`src/rtl/parity_push_stage.sv`:
```
// Parity-encoding feeder for the parity-protected FIFO: appends a parity bit, buffers
// through a 2-entry skid stage, supports deliberate parity corruption and counts transfers.
module parity_push_stage #(
  parameter int DATA_WIDTH = 32,
  parameter int EVEN_ODD   = 0,
  parameter int PARITY_BIT = 0,
  parameter int CNT_WIDTH  = 16
) (
  input  logic                  clk,
  input  logic                  rst,
  input  logic [DATA_WIDTH-1:0] in_data_i,
  input  logic                  in_valid_i,
  output logic                  in_grant_o,
  input  logic                  inj_err_i,
  output logic [DATA_WIDTH:0]   push_data_o,
  output logic                  push_valid_o,
  input  logic                  push_grant_i,
  output logic [CNT_WIDTH-1:0]  word_cnt_o,
  output logic [CNT_WIDTH-1:0]  err_cnt_o
);

  localparam int   WORD_WIDTH = DATA_WIDTH + 1;
  localparam logic ODD_SENSE  = (EVEN_ODD != 0);
  localparam logic PARITY_LSB = (PARITY_BIT != 0);

  function automatic logic [WORD_WIDTH-1:0] encode(input logic [DATA_WIDTH-1:0] data,
                                                   input logic corrupt);
    logic p;
    p = (^data) ^ ODD_SENSE ^ corrupt;
    if (PARITY_LSB) begin
      encode = {data, p};
    end else begin
      encode = {p, data};
    end
  endfunction

  logic [WORD_WIDTH-1:0] main_data_q, main_data_d;
  logic                  main_valid_q, main_valid_d;
  logic                  main_corrupt_q, main_corrupt_d;
  logic [WORD_WIDTH-1:0] skid_data_q, skid_data_d;
  logic                  skid_valid_q, skid_valid_d;
  logic                  skid_corrupt_q, skid_corrupt_d;
  logic                  grant_q, grant_d;
  logic                  armed_q, armed_d;
  logic [CNT_WIDTH-1:0]  word_cnt_q, word_cnt_d;
  logic [CNT_WIDTH-1:0]  err_cnt_q, err_cnt_d;

  logic                  accept_s;
  logic                  drain_s;
  logic                  corrupt_s;
  logic [WORD_WIDTH-1:0] word_s;

  assign accept_s  = in_valid_i && grant_q;
  assign drain_s   = main_valid_q && push_grant_i;
  assign corrupt_s = armed_q || inj_err_i;
  assign word_s    = encode(in_data_i, corrupt_s);

  // Buffer occupancy (EMPTY / ONE / TWO follows from the two valid bits) and next grant
  always_comb begin
    main_data_d    = main_data_q;
    main_valid_d   = main_valid_q;
    main_corrupt_d = main_corrupt_q;
    skid_data_d    = skid_data_q;
    skid_valid_d   = skid_valid_q;
    skid_corrupt_d = skid_corrupt_q;

    if (skid_valid_q) begin
      // TWO: grant is low, so only a drain can happen; skid slides into main
      if (drain_s) begin
        main_data_d    = skid_data_q;
        main_valid_d   = 1'b1;
        main_corrupt_d = skid_corrupt_q;
        skid_data_d    = '0;
        skid_valid_d   = 1'b0;
        skid_corrupt_d = 1'b0;
      end else begin
        main_valid_d   = main_valid_q;
      end
    end else if (main_valid_q) begin
      if (accept_s && drain_s) begin
        main_data_d    = word_s;
        main_valid_d   = 1'b1;
        main_corrupt_d = corrupt_s;
      end else if (accept_s) begin
        skid_data_d    = word_s;
        skid_valid_d   = 1'b1;
        skid_corrupt_d = corrupt_s;
      end else if (drain_s) begin
        main_data_d    = '0;
        main_valid_d   = 1'b0;
        main_corrupt_d = 1'b0;
      end else begin
        main_valid_d   = main_valid_q;
      end
    end else if (accept_s) begin
      main_data_d    = word_s;
      main_valid_d   = 1'b1;
      main_corrupt_d = corrupt_s;
    end else begin
      main_valid_d   = main_valid_q;
    end

    grant_d = !skid_valid_d;
  end

  // Sticky corruption request, consumed by the next accepted word
  always_comb begin
    if (accept_s) begin
      armed_d = 1'b0;
    end else begin
      armed_d = armed_q || inj_err_i;
    end
  end

  // Transfer counters, wrapping naturally at their width
  always_comb begin
    word_cnt_d = word_cnt_q;
    err_cnt_d  = err_cnt_q;
    if (drain_s) begin
      word_cnt_d = word_cnt_q + CNT_WIDTH'(1);
      if (main_corrupt_q) begin
        err_cnt_d = err_cnt_q + CNT_WIDTH'(1);
      end else begin
        err_cnt_d = err_cnt_q;
      end
    end else begin
      word_cnt_d = word_cnt_q;
    end
  end

  // State registers; reset discards any buffered words
  always_ff @(posedge clk or posedge rst) begin
    if (rst) begin
      main_data_q    <= '0;
      main_valid_q   <= 1'b0;
      main_corrupt_q <= 1'b0;
      skid_data_q    <= '0;
      skid_valid_q   <= 1'b0;
      skid_corrupt_q <= 1'b0;
      grant_q        <= 1'b0;
      armed_q        <= 1'b0;
      word_cnt_q     <= '0;
      err_cnt_q      <= '0;
    end else begin
      main_data_q    <= main_data_d;
      main_valid_q   <= main_valid_d;
      main_corrupt_q <= main_corrupt_d;
      skid_data_q    <= skid_data_d;
      skid_valid_q   <= skid_valid_d;
      skid_corrupt_q <= skid_corrupt_d;
      grant_q        <= grant_d;
      armed_q        <= armed_d;
      word_cnt_q     <= word_cnt_d;
      err_cnt_q      <= err_cnt_d;
    end
  end

  assign in_grant_o   = grant_q;
  assign push_data_o  = main_data_q;
  assign push_valid_o = main_valid_q;
  assign word_cnt_o   = word_cnt_q;
  assign err_cnt_o    = err_cnt_q;

endmodule

```
`config.mk`:
```
export PLATFORM = asap7
export DESIGN_NAME = parity_push_stage
export DESIGN_NICKNAME = d
export VERILOG_FILES = /design/src/rtl/parity_push_stage.sv
export SDC_FILE = /design/constraint.sdc
export NUM_CORES = 1
export LEC_CHECK = 0
export BUFFER_PORTS_ARGS = -buffer_cell BUFx2_ASAP7_75t_R
export CORE_MARGIN = 1
export CORE_UTILIZATION = 34
export CORNER = BC
export DETAILED_ROUTE_END_ITERATION = 12
export GPL_TIMING_DRIVEN = 0
export HOLD_SLACK_MARGIN = 2.0
export PLACE_DENSITY = 0.62
export REMOVE_ABC_BUFFERS = 1
export SLEW_MARGIN = 20
export SYNTH_ARGS = -nofsm -noshare
export SYNTH_HDL_FRONTEND = slang
export SYNTH_SLANG_ARGS = --single-unit
```
`constraint.sdc`:
```
# times in ps, capacitances in fF
create_clock -name clk -period 240 [get_ports clk]
set_input_delay 48 -clock clk [delete_from_list [all_inputs] [get_ports clk]]
set_output_delay 48 -clock clk [all_outputs]
set_load 0.5 [all_outputs]
```
# Yosys cells after proc, flatten, opt, wreduce, memory -nomap -nowiden
# Index checks and enable logic that the tools add are counted.
# totals
regBits	104
inputBits	37
wordCells	60
# op_classes
add_sub_neg	2
eq_ne	3
n_mux	31
bitwise	1
n_reduce_logical	13
# ops
operator	n
33-bit two-way mux	10
16-bit by 1-bit adder with 16-bit output, second input constant	2
32-bit XOR reduction	1
1-bit two-way mux	21
4-bit AND reduction	2
3-bit nonzero test	2
4-bit by 3-bit inequality test with 1-bit output, second input constant	1
2-bit nonzero test	2
1-bit logical AND	3
2-bit by 1-bit inequality test with 1-bit output, second input constant	1
2-bit inequality test, second input constant	1
2-bit AND reduction	1
1-bit logical NOT	1
1-bit logical OR	1
1-bit bitwise XOR	1

# Longest topological paths before layout
# Gate-level depths: netlist of the first run.
# logic_depth
depth_word	6
mapped_depth	7

# Least setup slack after synthesis of the first run
# No wires, ideal clock.
# synth_timing
path_kind	register -> register
start	register word_cnt_q[0], in the netlist word_cnt_o[0]
end	register word_cnt_q[15], in the netlist word_cnt_o[15]
arrival_time_ps	242.3
required_time_ps	224.8
path_slack_ps	-17.4
path_stages_with_launch	8
synth_period_minus_slack_ps	257.4
path_cell_list	DFFASRHQNx1 > OR4x1 > OR5x1 > OR5x1 > OR3x1 > OR2x2 > OR3x1 > XNOR2x1
# synth_between
elab_chain_cells	1
# synth_lines
element	line	source
start: declaration	45	logic [CNT_WIDTH-1:0] word_cnt_q, word_cnt_d;
start signal: assignment	153	word_cnt_q <= word_cnt_d;
16-bit by 1-bit adder with 16-bit output	120	word_cnt_d = word_cnt_q + CNT_WIDTH'(1);
# Every way passes these cells.
# A chain may end at the register's enable or synchronous reset.

# Worst setup path after layout of the first run
# layout_timing
start	register word_cnt_q[2], in the netlist word_cnt_o[2]
end	register word_cnt_q[15], in the netlist word_cnt_o[15]
# Same word-level chain as after synthesis.

==> results of run 1 <==
area by class of cell:
class                           instances  area [um^2]  area share
Multi-Input combinational cell        255        30.15      0.3194
Timing Repair Buffer                  127        10.32      0.1094
Clock inverter                          6       0.7873    0.008341
Tap cell                              110        3.208     0.03398
Tie cell                              104        4.549     0.04819
Inverter                              108        4.797     0.05082
Clock buffer                           10        1.152     0.01220
Sequential cell                       104        39.42      0.4177
flip-flops by register name, summed over array words and instances, names as in the netlist:
name,count
armed_q,1
err_cnt_o,16
in_grant_o,1
main_corrupt_q,1
push_data_o,33
push_valid_o,1
skid_corrupt_q,1
skid_data_q,33
skid_valid_q,1
word_cnt_o,16
per-layer routing:
metal | vias to the layer above | global-route usage
M1 | 1925 | -
M2 | 3015 | 0.1588
M3 | 297 | 0.1414
M4 | 79 | 0.01884
M5 | 0 | 0.02479
M6 | 0 | 0
M7 | - | 0
cell families after synthesis:
kind of cell / synth area share
AO/OA/AOI/OAI: 0.2137
buffers and inverters: 0.08517
flip-flops: 0.5187
XOR/XNOR: 0.1226
AND/OR/NAND/NOR: 0.05927
other: 0.0005755
final timing paths:
| path | to | slack (ps) |
|---|---|---|
| setup / recovery | word_cnt_o[15] | 0.0002 |
| hold / removal | err_cnt_o[11] | 13 |
| setup reg to reg | word_cnt_o[15] | 0.0002 |
| hold reg to reg | skid_data_q[32] | 43 |
| max in group asynchronous | skid_data_q[23] | 166 |
| min in group clk | armed_q | 19 |
worst max-delay path: stages, from the launching register on:
cell and delay [ps]:
DFFASRHQNx1 46, OR4x1 32, OR5x1 34, OR5x1 32, OR3x1 25, OR2x2 21
OR3x1 25, XNOR2x1 10
power groups by stage:
stage	clock, mW	sequential (mW)	combinational (mW)
after detailed placement	0	0.432	0.203
after CTS	0.388	0.418	0.206
after floorplan	0	0.432	0.154
final	0.381	0.418	0.204
after global routing	0.407	0.419	0.214
after global placement	0	0.434	0.197
layout by cell type, fill, tap and decap left out, types with 3 or more instances in the layout:
cell type and n:
NOR2x1 4, OR5x1 4, BUFx4 9, OA21x2 68, INVx1 106, BUFx2 104
AND2x2 8, NAND2x1 5, AND3x1 3, OR2x2 9, BUFx3 18, OR3x1 12
AO21x1 34, OAI21x1 7, XNOR2x2 52, DFFASRHQNx1 104, INVx5 3, TIEHIx1 104
AO221x1 33, XOR2x2 5
repair_timing:
item                                    in CTS  in global routing
hold buffers                                 1                  0
gates resized for setup                      5                  1
endpoints found under the hold margin       10                  0
pin swaps                                    9                 11
endpoints found under the setup margin      74                 23
setup buffers                               17                  3
metrics by stage:
step	util	total power [mW]	worst slack, ps
2_1_floorplan	-	0.5869	-115.0
3_3_place_gp	0.4043	0.6307	-205.9
3_5_place_dp	0.4084	0.6355	-214.7
4_1_cts	0.4252	1.012	-0.6660
5_1_grt	0.4265	1.040	-4.393
6_report	0.4265	1.004	0.0002498
==> impl_metrics.ini, run 1 <==
[outcome]
outcome = completed

[yosys]
synthTopCellsByCount = 108 x INVx1, 104 x DFFASRHQNx1, 68 x OA21x2
synthFlopType = DFFASRHQNx1
syn_area_um2 = 76.01
avgSynthCellArea_um2 = 0.1545
synthDistinctLibCells = 23
synth_top_area_frac = 0.5187
synth-async-reset-ratio = 1.000
synth_area_leaders = DFFASRHQNx1 52%, XNOR2x2 11%, OA21x2 9.1%
yosysTopAreaCell = DFFASRHQNx1
yosys_warnings = 1
yosysSeqAreaShare = 0.5187
synth_most_common_cell = INVx1
syn_inst = 492
ys_ff_latch = 104

[floorplanning]
die_w_um = 16.95
die_height_um = 16.95
core-area_um2 = 221.3
rows = 55
die-area_um2 = 287.3
ios = 104
start_util = 0.3434

[finish]
syn2layout_area_growth_pct = 24.19
nNetsFinal = 746
final_cell_count_no_fill = 824
num_antenna_cells = 0
postLayoutCellArea_um2 = 94.39
fillers = 1077
layout-drive-gt1-share = 0.4076

[grt]
grt_overflow = 0
first_global_vias = 5106
grt_pass1_wl_mm = 2.570
track_usage = 0.07013
grt_max_degree = 48

[job]
timing.max_cap.violations = 0

[routing]
drt_iter0_drc = 135
wl_m3_um = 803
routed_via_density = 6.451
ant_nets = 0
drt-pass1-iter-count = 4
highest_layer = M5
drc_errors = 0
wl_m2_um = 620
wl_m4_um = 122
via_count = 5316
drt-total-wl_mm = 1.622
routedWlPerCell_um = 1.968

[setup_path]
reg2reg_from = word_cnt_o[2]
cp.required_ps = 278
cp-start-kind = flip-flop
critPathLaunch = word_cnt_o[2]
path_max_fanout = 3
critical_path_class = flip-flop to flip-flop
crit_arrival_ps = 278
worst_setup_path_end_kind = flip-flop
reg2regPathDepth = 7

[sta]
min_period_ps = 240.0
worst_pin_slew_ps = 110.4
fin_setup_tns_ps = 0
setup_violations = 0
slew_headroom = 0.6550
hold_viol_final = 0
rsz0062_at_grt = yes
holdWs_ps = 12.67
maxSlewViolCount = 0
fin_worst_skew_ps = 4.112
max_freq_ghz = 4.167
period_share = 1.000

[clock_tree]
cts_buffers = 9
clockRootBuffer = BUFx4
cts_tree = built
cts.sinks = 104
clk_latency_ps = 51
clock_path_buffers = 2
clk_pin_slew_worst_paths_ps = 25
htreeDepth = 3

[power]
swShare = 0.3406
p_int_mw = 0.6617
p_leak_nw = 51.20
switchingPower_mw = 0.3418
pwr-share-comb = 0.204
p_clk_frac = 0.380
ir_drop_uv = 3488
seqPwrFrac = 0.417
power_density_mw_per_mm2 = 10630

[placement]
globalplace.congestion = 0.5237
io_buffers = 103
dp_cells = 787
post_dp_cell_area_um2 = 90.38
dp_hpwl_mm = 1.086

[hold_path]
hold_class = primary input to asynchronous set/reset pin
No activity file was read; power rests on OpenSTA's default activity.
==> run 2, diff against run 1 <==
BUFFER_PORTS_ARGS = default   (was -buffer_cell BUFx2_ASAP7_75t_R)
DONT_BUFFER_PORTS = 1   (was default)
PLACE_DENSITY = 0.57   (was 0.62)
REMOVE_ABC_BUFFERS = default   (was 1)
==> impl_metrics.ini, run 2 (synthesized netlist as in run 1, its figures left out) <==
[routing]
via_count = 4979
wl_m3_um = 784
drc_errors = 0
drt-total-wl_mm = 1.667
wl_m2_um = 599
ant_nets = 0
routed_via_density = 6.737
wl_m4_um = 184
routedWlPerCell_um = 2.256
drt-pass1-iter-count = 4
drt_iter0_drc = 109

[power]
ir_drop_uv = 3337
seqPwrFrac = 0.432
switchingPower_mw = 0.3096
p_clk_frac = 0.389
power_mw = 0.9679
pwr-share-comb = 0.179
swShare = 0.3199
power_density_mw_per_mm2 = 11070
p_leak_nw = 46.14
p_int_mw = 0.6582

[floorplanning]
die-area_um2 = 287.3
core-area_um2 = 221.3
die_height_um = 16.95
rows = 55
ios = 104
start_util = 0.3434
die_w_um = 16.95

[setup_path]
path_max_fanout = 2
critical_path_class = flip-flop to flip-flop
cp-start-kind = flip-flop
crit_arrival_ps = 279
r2r_setup_slack_ps = -1
worst_setup_path_end_kind = flip-flop
reg2regPathDepth = 7
rr_endpoint = err_cnt_o[15]
reg2reg_from = err_cnt_o[0]
cp.required_ps = 278

[grt]
track_usage = 0.07066
first_global_vias = 4626
grt_pass1_wl_mm = 2.515
grt_max_degree = 42
grt_overflow = 0

[outcome]
violations = negative setup slack
outcome = finished, violations left

[hold_path]
holdPathEnd = skid_data_q[11]
hp-start = in_data_i[11]
hold_class = primary input to flip-flop
min_path_cells = 2

[finish]
fillers = 1077
seq_area_um2 = 39.42
layout-drive-gt1-share = 0.3211
num_antenna_cells = 0
final_cell_mix = 107 x INVx1, 104 x DFFASRHQNx1, 104 x TIEHIx1
multi_input_area_um2 = 30.06
nNetsFinal = 661
postLayoutCellArea_um2 = 87.47
syn2layout_area_growth_pct = 15.08
final_common_cell = INVx1

[sta]
fin_worst_skew_ps = 3.687
period_share = 1.005
setup_violations = 1
max_freq_ghz = 4.145
hold_viol_final = 0
min_period_ps = 241.3
maxSlewViolCount = 0
slew_headroom = 0.7373
worst_pin_slew_ps = 84.06
rsz0062_at_grt = yes
worst_slack_ps = -1.256
fin_setup_tns_ps = -1.256

[clock_tree]
clock_path_buffers = 2
clk_pin_slew_worst_paths_ps = 24
htreeDepth = 3
cts.sinks = 104
cts_tree = built
clk_latency_ps = 51
cts_buffers = 9
clockRootBuffer = BUFx4

[placement]
dp_hpwl_mm = 1.209
io_buffers = 0
post_dp_cell_area_um2 = 84.39
globalplace.congestion = 0.5644

[job]
timing.max_cap.violations = 0
run 2: cell count changes in the layout (fill, tap and decap cells not counted), sizes merged:
cell and change:
INV -1, BUF -83, CKINVDC -1
run 2: layout make-up:
cell class,instances,share of cell area
inverters,108,0.05434
repair buffers,18,0.02284
clock buffers,12,0.01600
flip-flops and latches,104,0.4507
well taps,110,0.03667
plain buffers,24,0.02000
multi-input cells,255,0.3437
clock inverters,4,0.003667
tie cells,104,0.05201
run 2: how the worst max path moves through the flow:
| stage | startpoint | end | slack, ps |
|---|---|---|---|
| after CTS | err_cnt_o[0] | err_cnt_o[15] | -1 |
| final | err_cnt_o[0] | err_cnt_o[15] | -1 |
| after global placement | rst | push_data_o[5] | -55 |
| after detailed placement | main_corrupt_q | err_cnt_o[15] | -27 |
| after floorplan | main_corrupt_q | err_cnt_o[15] | -11 |
| after global routing | err_cnt_o[0] | err_cnt_o[15] | -8 |
run 2: layer usage:
| layer | part of all wire | vias up | track usage |
|---|---|---|---|
| M1 | - | 1754 | - |
| M2 | 0.36 | 2772 | 0.1546 |
| M3 | 0.47 | 355 | 0.1371 |
| M4 | 0.11 | 98 | 0.02777 |
| M5 | 0.059 | 0 | 0.02920 |
| M6 | 0 | 0 | 0 |
| M7 | 0 | - | 0 |
run 2: repair_timing:
| item | CTS | global route |
|---|---|---|
| endpoints found under the hold margin | 27 | 1 |
| setup endpoints to repair | 6 | 2 |
| setup buffers | 12 | 1 |
| gates resized for setup | 0 | 0 |
| hold buffers | 2 | 1 |
| pin swaps | 8 | 4 |
run 2: stage by stage:
stage	hold slack, ps	cells	utilization	setup WS (ps)
after CTS	2.274	737	0.3945	-1.289
after global placement	41.05	705	0.3783	-55.19
final	5.936	739	0.3952	-1.256
after detailed placement	41.14	707	0.3813	-27.39
after global routing	2.127	739	0.3952	-7.764
after floorplan	39.77	595	-	-10.63
run 2: power by group through the flow:
stage | sequential, mW | combinational (mW) | clock (mW)
4_1_cts | 0.418 | 0.173 | 0.383
3_3_place_gp | 0.434 | 0.164 | 0
3_5_place_dp | 0.432 | 0.170 | 0
5_1_grt | 0.419 | 0.181 | 0.401
6_report | 0.418 | 0.173 | 0.376
2_1_floorplan | 0.432 | 0.154 | 0
run 2: critical path, stage by stage, from the launching register on:
cell,delay [ps]
DFFASRHQNx1,46
OR4x1,32
OR5x1,38
OR5x1,37
OR3x1,25
OR2x2,20
NOR2x1,9
XNOR2x2,21
==> run 3, diff against run 2 <==
PLACE_DENSITY = default   (was 0.57)
PLACE_DENSITY_LB_ADDON = 0.25   (was default)
==> impl_metrics.ini, run 3 (synthesized netlist as in run 1, its figures left out) <==
[setup_path]
worst_setup_path_end_kind = flip-flop
cp.required_ps = 277
cp-start-kind = flip-flop
path_max_fanout = 2
crit_arrival_ps = 277
critical_path_class = flip-flop to flip-flop

[routing]
routed_via_density = 6.689
drt_iter0_drc = 122
drt-pass1-iter-count = 4
via_count = 4950
ant_nets = 0
drc_errors = 0
routedWlPerCell_um = 2.243
drt-total-wl_mm = 1.660

[grt]
use_m4 = 0.02791
grt-busiest-layer = M2
use_m3 = 0.1330
grtUsagem2 = 0.1598
grt_overflow = 0
first_global_vias = 4540
grt_max_degree = 39
grt_pass1_wl_mm = 2.510
track_usage = 0.07048

[sta]
hold_viol_final = 0
fin_setup_tns_ps = -0.4626
period_share = 1.002
slew_headroom = 0.7152
min_period_ps = 240.5
fin_worst_skew_ps = 3.156
worst_slack_ps = -0.4626
holdWs_ps = 6.351
rsz0062_at_grt = yes
setup_violations = 1
worst_pin_slew_ps = 91.13
max_freq_ghz = 4.159
maxSlewViolCount = 0

[floorplanning]
die-area_um2 = 287.3
die_height_um = 16.95
rows = 55
die_w_um = 16.95
start_util = 0.3434
core-area_um2 = 221.3
ios = 104

[clock_tree]
clock_path_buffers = 2
cts.sinks = 104
cts_buffers = 9
clk_latency_ps = 50
clockRootBuffer = BUFx4
htreeDepth = 3
clk_pin_slew_worst_paths_ps = 22
cts_tree = built

[finish]
multi_input_area_um2 = 30.06
seq_area_um2 = 39.42
syn2layout_area_growth_pct = 15.73
nNetsFinal = 663
num_antenna_cells = 0
layout-drive-gt1-share = 0.3222
final_cell_mix = 107 x INVx1, 104 x DFFASRHQNx1, 104 x TIEHIx1
final_common_cell = INVx1
fillers = 1077

[placement]
globalplace.congestion = 0.5679
io_buffers = 0
dp_hpwl_mm = 1.200

[job]
timing.max_cap.violations = 0

[power]
ir_drop_uv = 2831
power_density_mw_per_mm2 = 11450
p_leak_nw = 46.92

[hold_path]
hold_class = primary input to flip-flop

[outcome]
violations = negative setup slack
outcome = finished, violations left
-- run 3: stage by stage --
stage / util / total power, mW / cells / setup slack [ps] / area, um^2
after floorplan: - / 0.5869 / 595 / -10.63 / 80.51
after global placement: 0.3783 / 0.5982 / 705 / -53.62 / 83.72
after detailed placement: 0.3813 / 0.6017 / 707 / -30.56 / 84.39
after CTS: 0.3960 / 1.015 / 737 / -2.539 / 87.66
after global routing: 0.3974 / 1.042 / 740 / -6.244 / 87.96
final: 0.3974 / 1.007 / 740 / -0.4626 / 87.96
-- run 3: power breakdown --
part	switching, mW	internal (mW)
clock	0.212	0.204
combinational	0.0767	0.0961
sequential	0.00826	0.410
total	0.297	0.711
-- run 3: metal layers --
metal	routed length, um	vias up
M7	0	-
M6	0	0
M5	95	2
M4	185	92
M3	756	334
M2	623	2764
M1	-	1758
-- run 3: path summary, 6_finish.rpt --
check,from,cells past startpoint,endpoint,slack (ps)
min in group asynchronous,rst,2,err_cnt_o[12],9
setup reg to reg,err_cnt_o[2],7,err_cnt_o[15],-0.5
setup / recovery,err_cnt_o[2],7,err_cnt_o[15],-0.5
max in group asynchronous,rst,4,push_data_o[18],140
hold / removal,in_data_i[10],2,skid_data_q[10],6
hold reg to reg,skid_data_q[32],1,skid_data_q[32],42
-- run 3: worst max-delay path, stage by stage, from the launching register on --
cell and delay (ps):
DFFASRHQNx1 47, OR4x1 29, OR5x1 38, OR5x1 37
OR3x1 25, OR2x2 20, NOR2x1 9, XNOR2x2 22
-- run 3: timing repair --
| action | 4_1_cts | 5_1_grt |
|---|---|---|
| hold buffers | 2 | 1 |
| endpoints found under the hold margin | 33 | 1 |
| pin swaps | 8 | 3 |
| setup endpoints to repair | 6 | 3 |
| resized for setup | 0 | 1 |
| setup buffers | 13 | 2 |
-- run 3: layout make-up --
class | instances | area share
clock inverter | 1 | 0.0008288
sequential | 104 | 0.4482
buffer | 24 | 0.01989
tie | 104 | 0.05172
clock buffer | 14 | 0.02171
inverter | 108 | 0.05404
multi-input combinational | 255 | 0.3418
tap | 110 | 0.03647
timing repair buffer | 20 | 0.02536
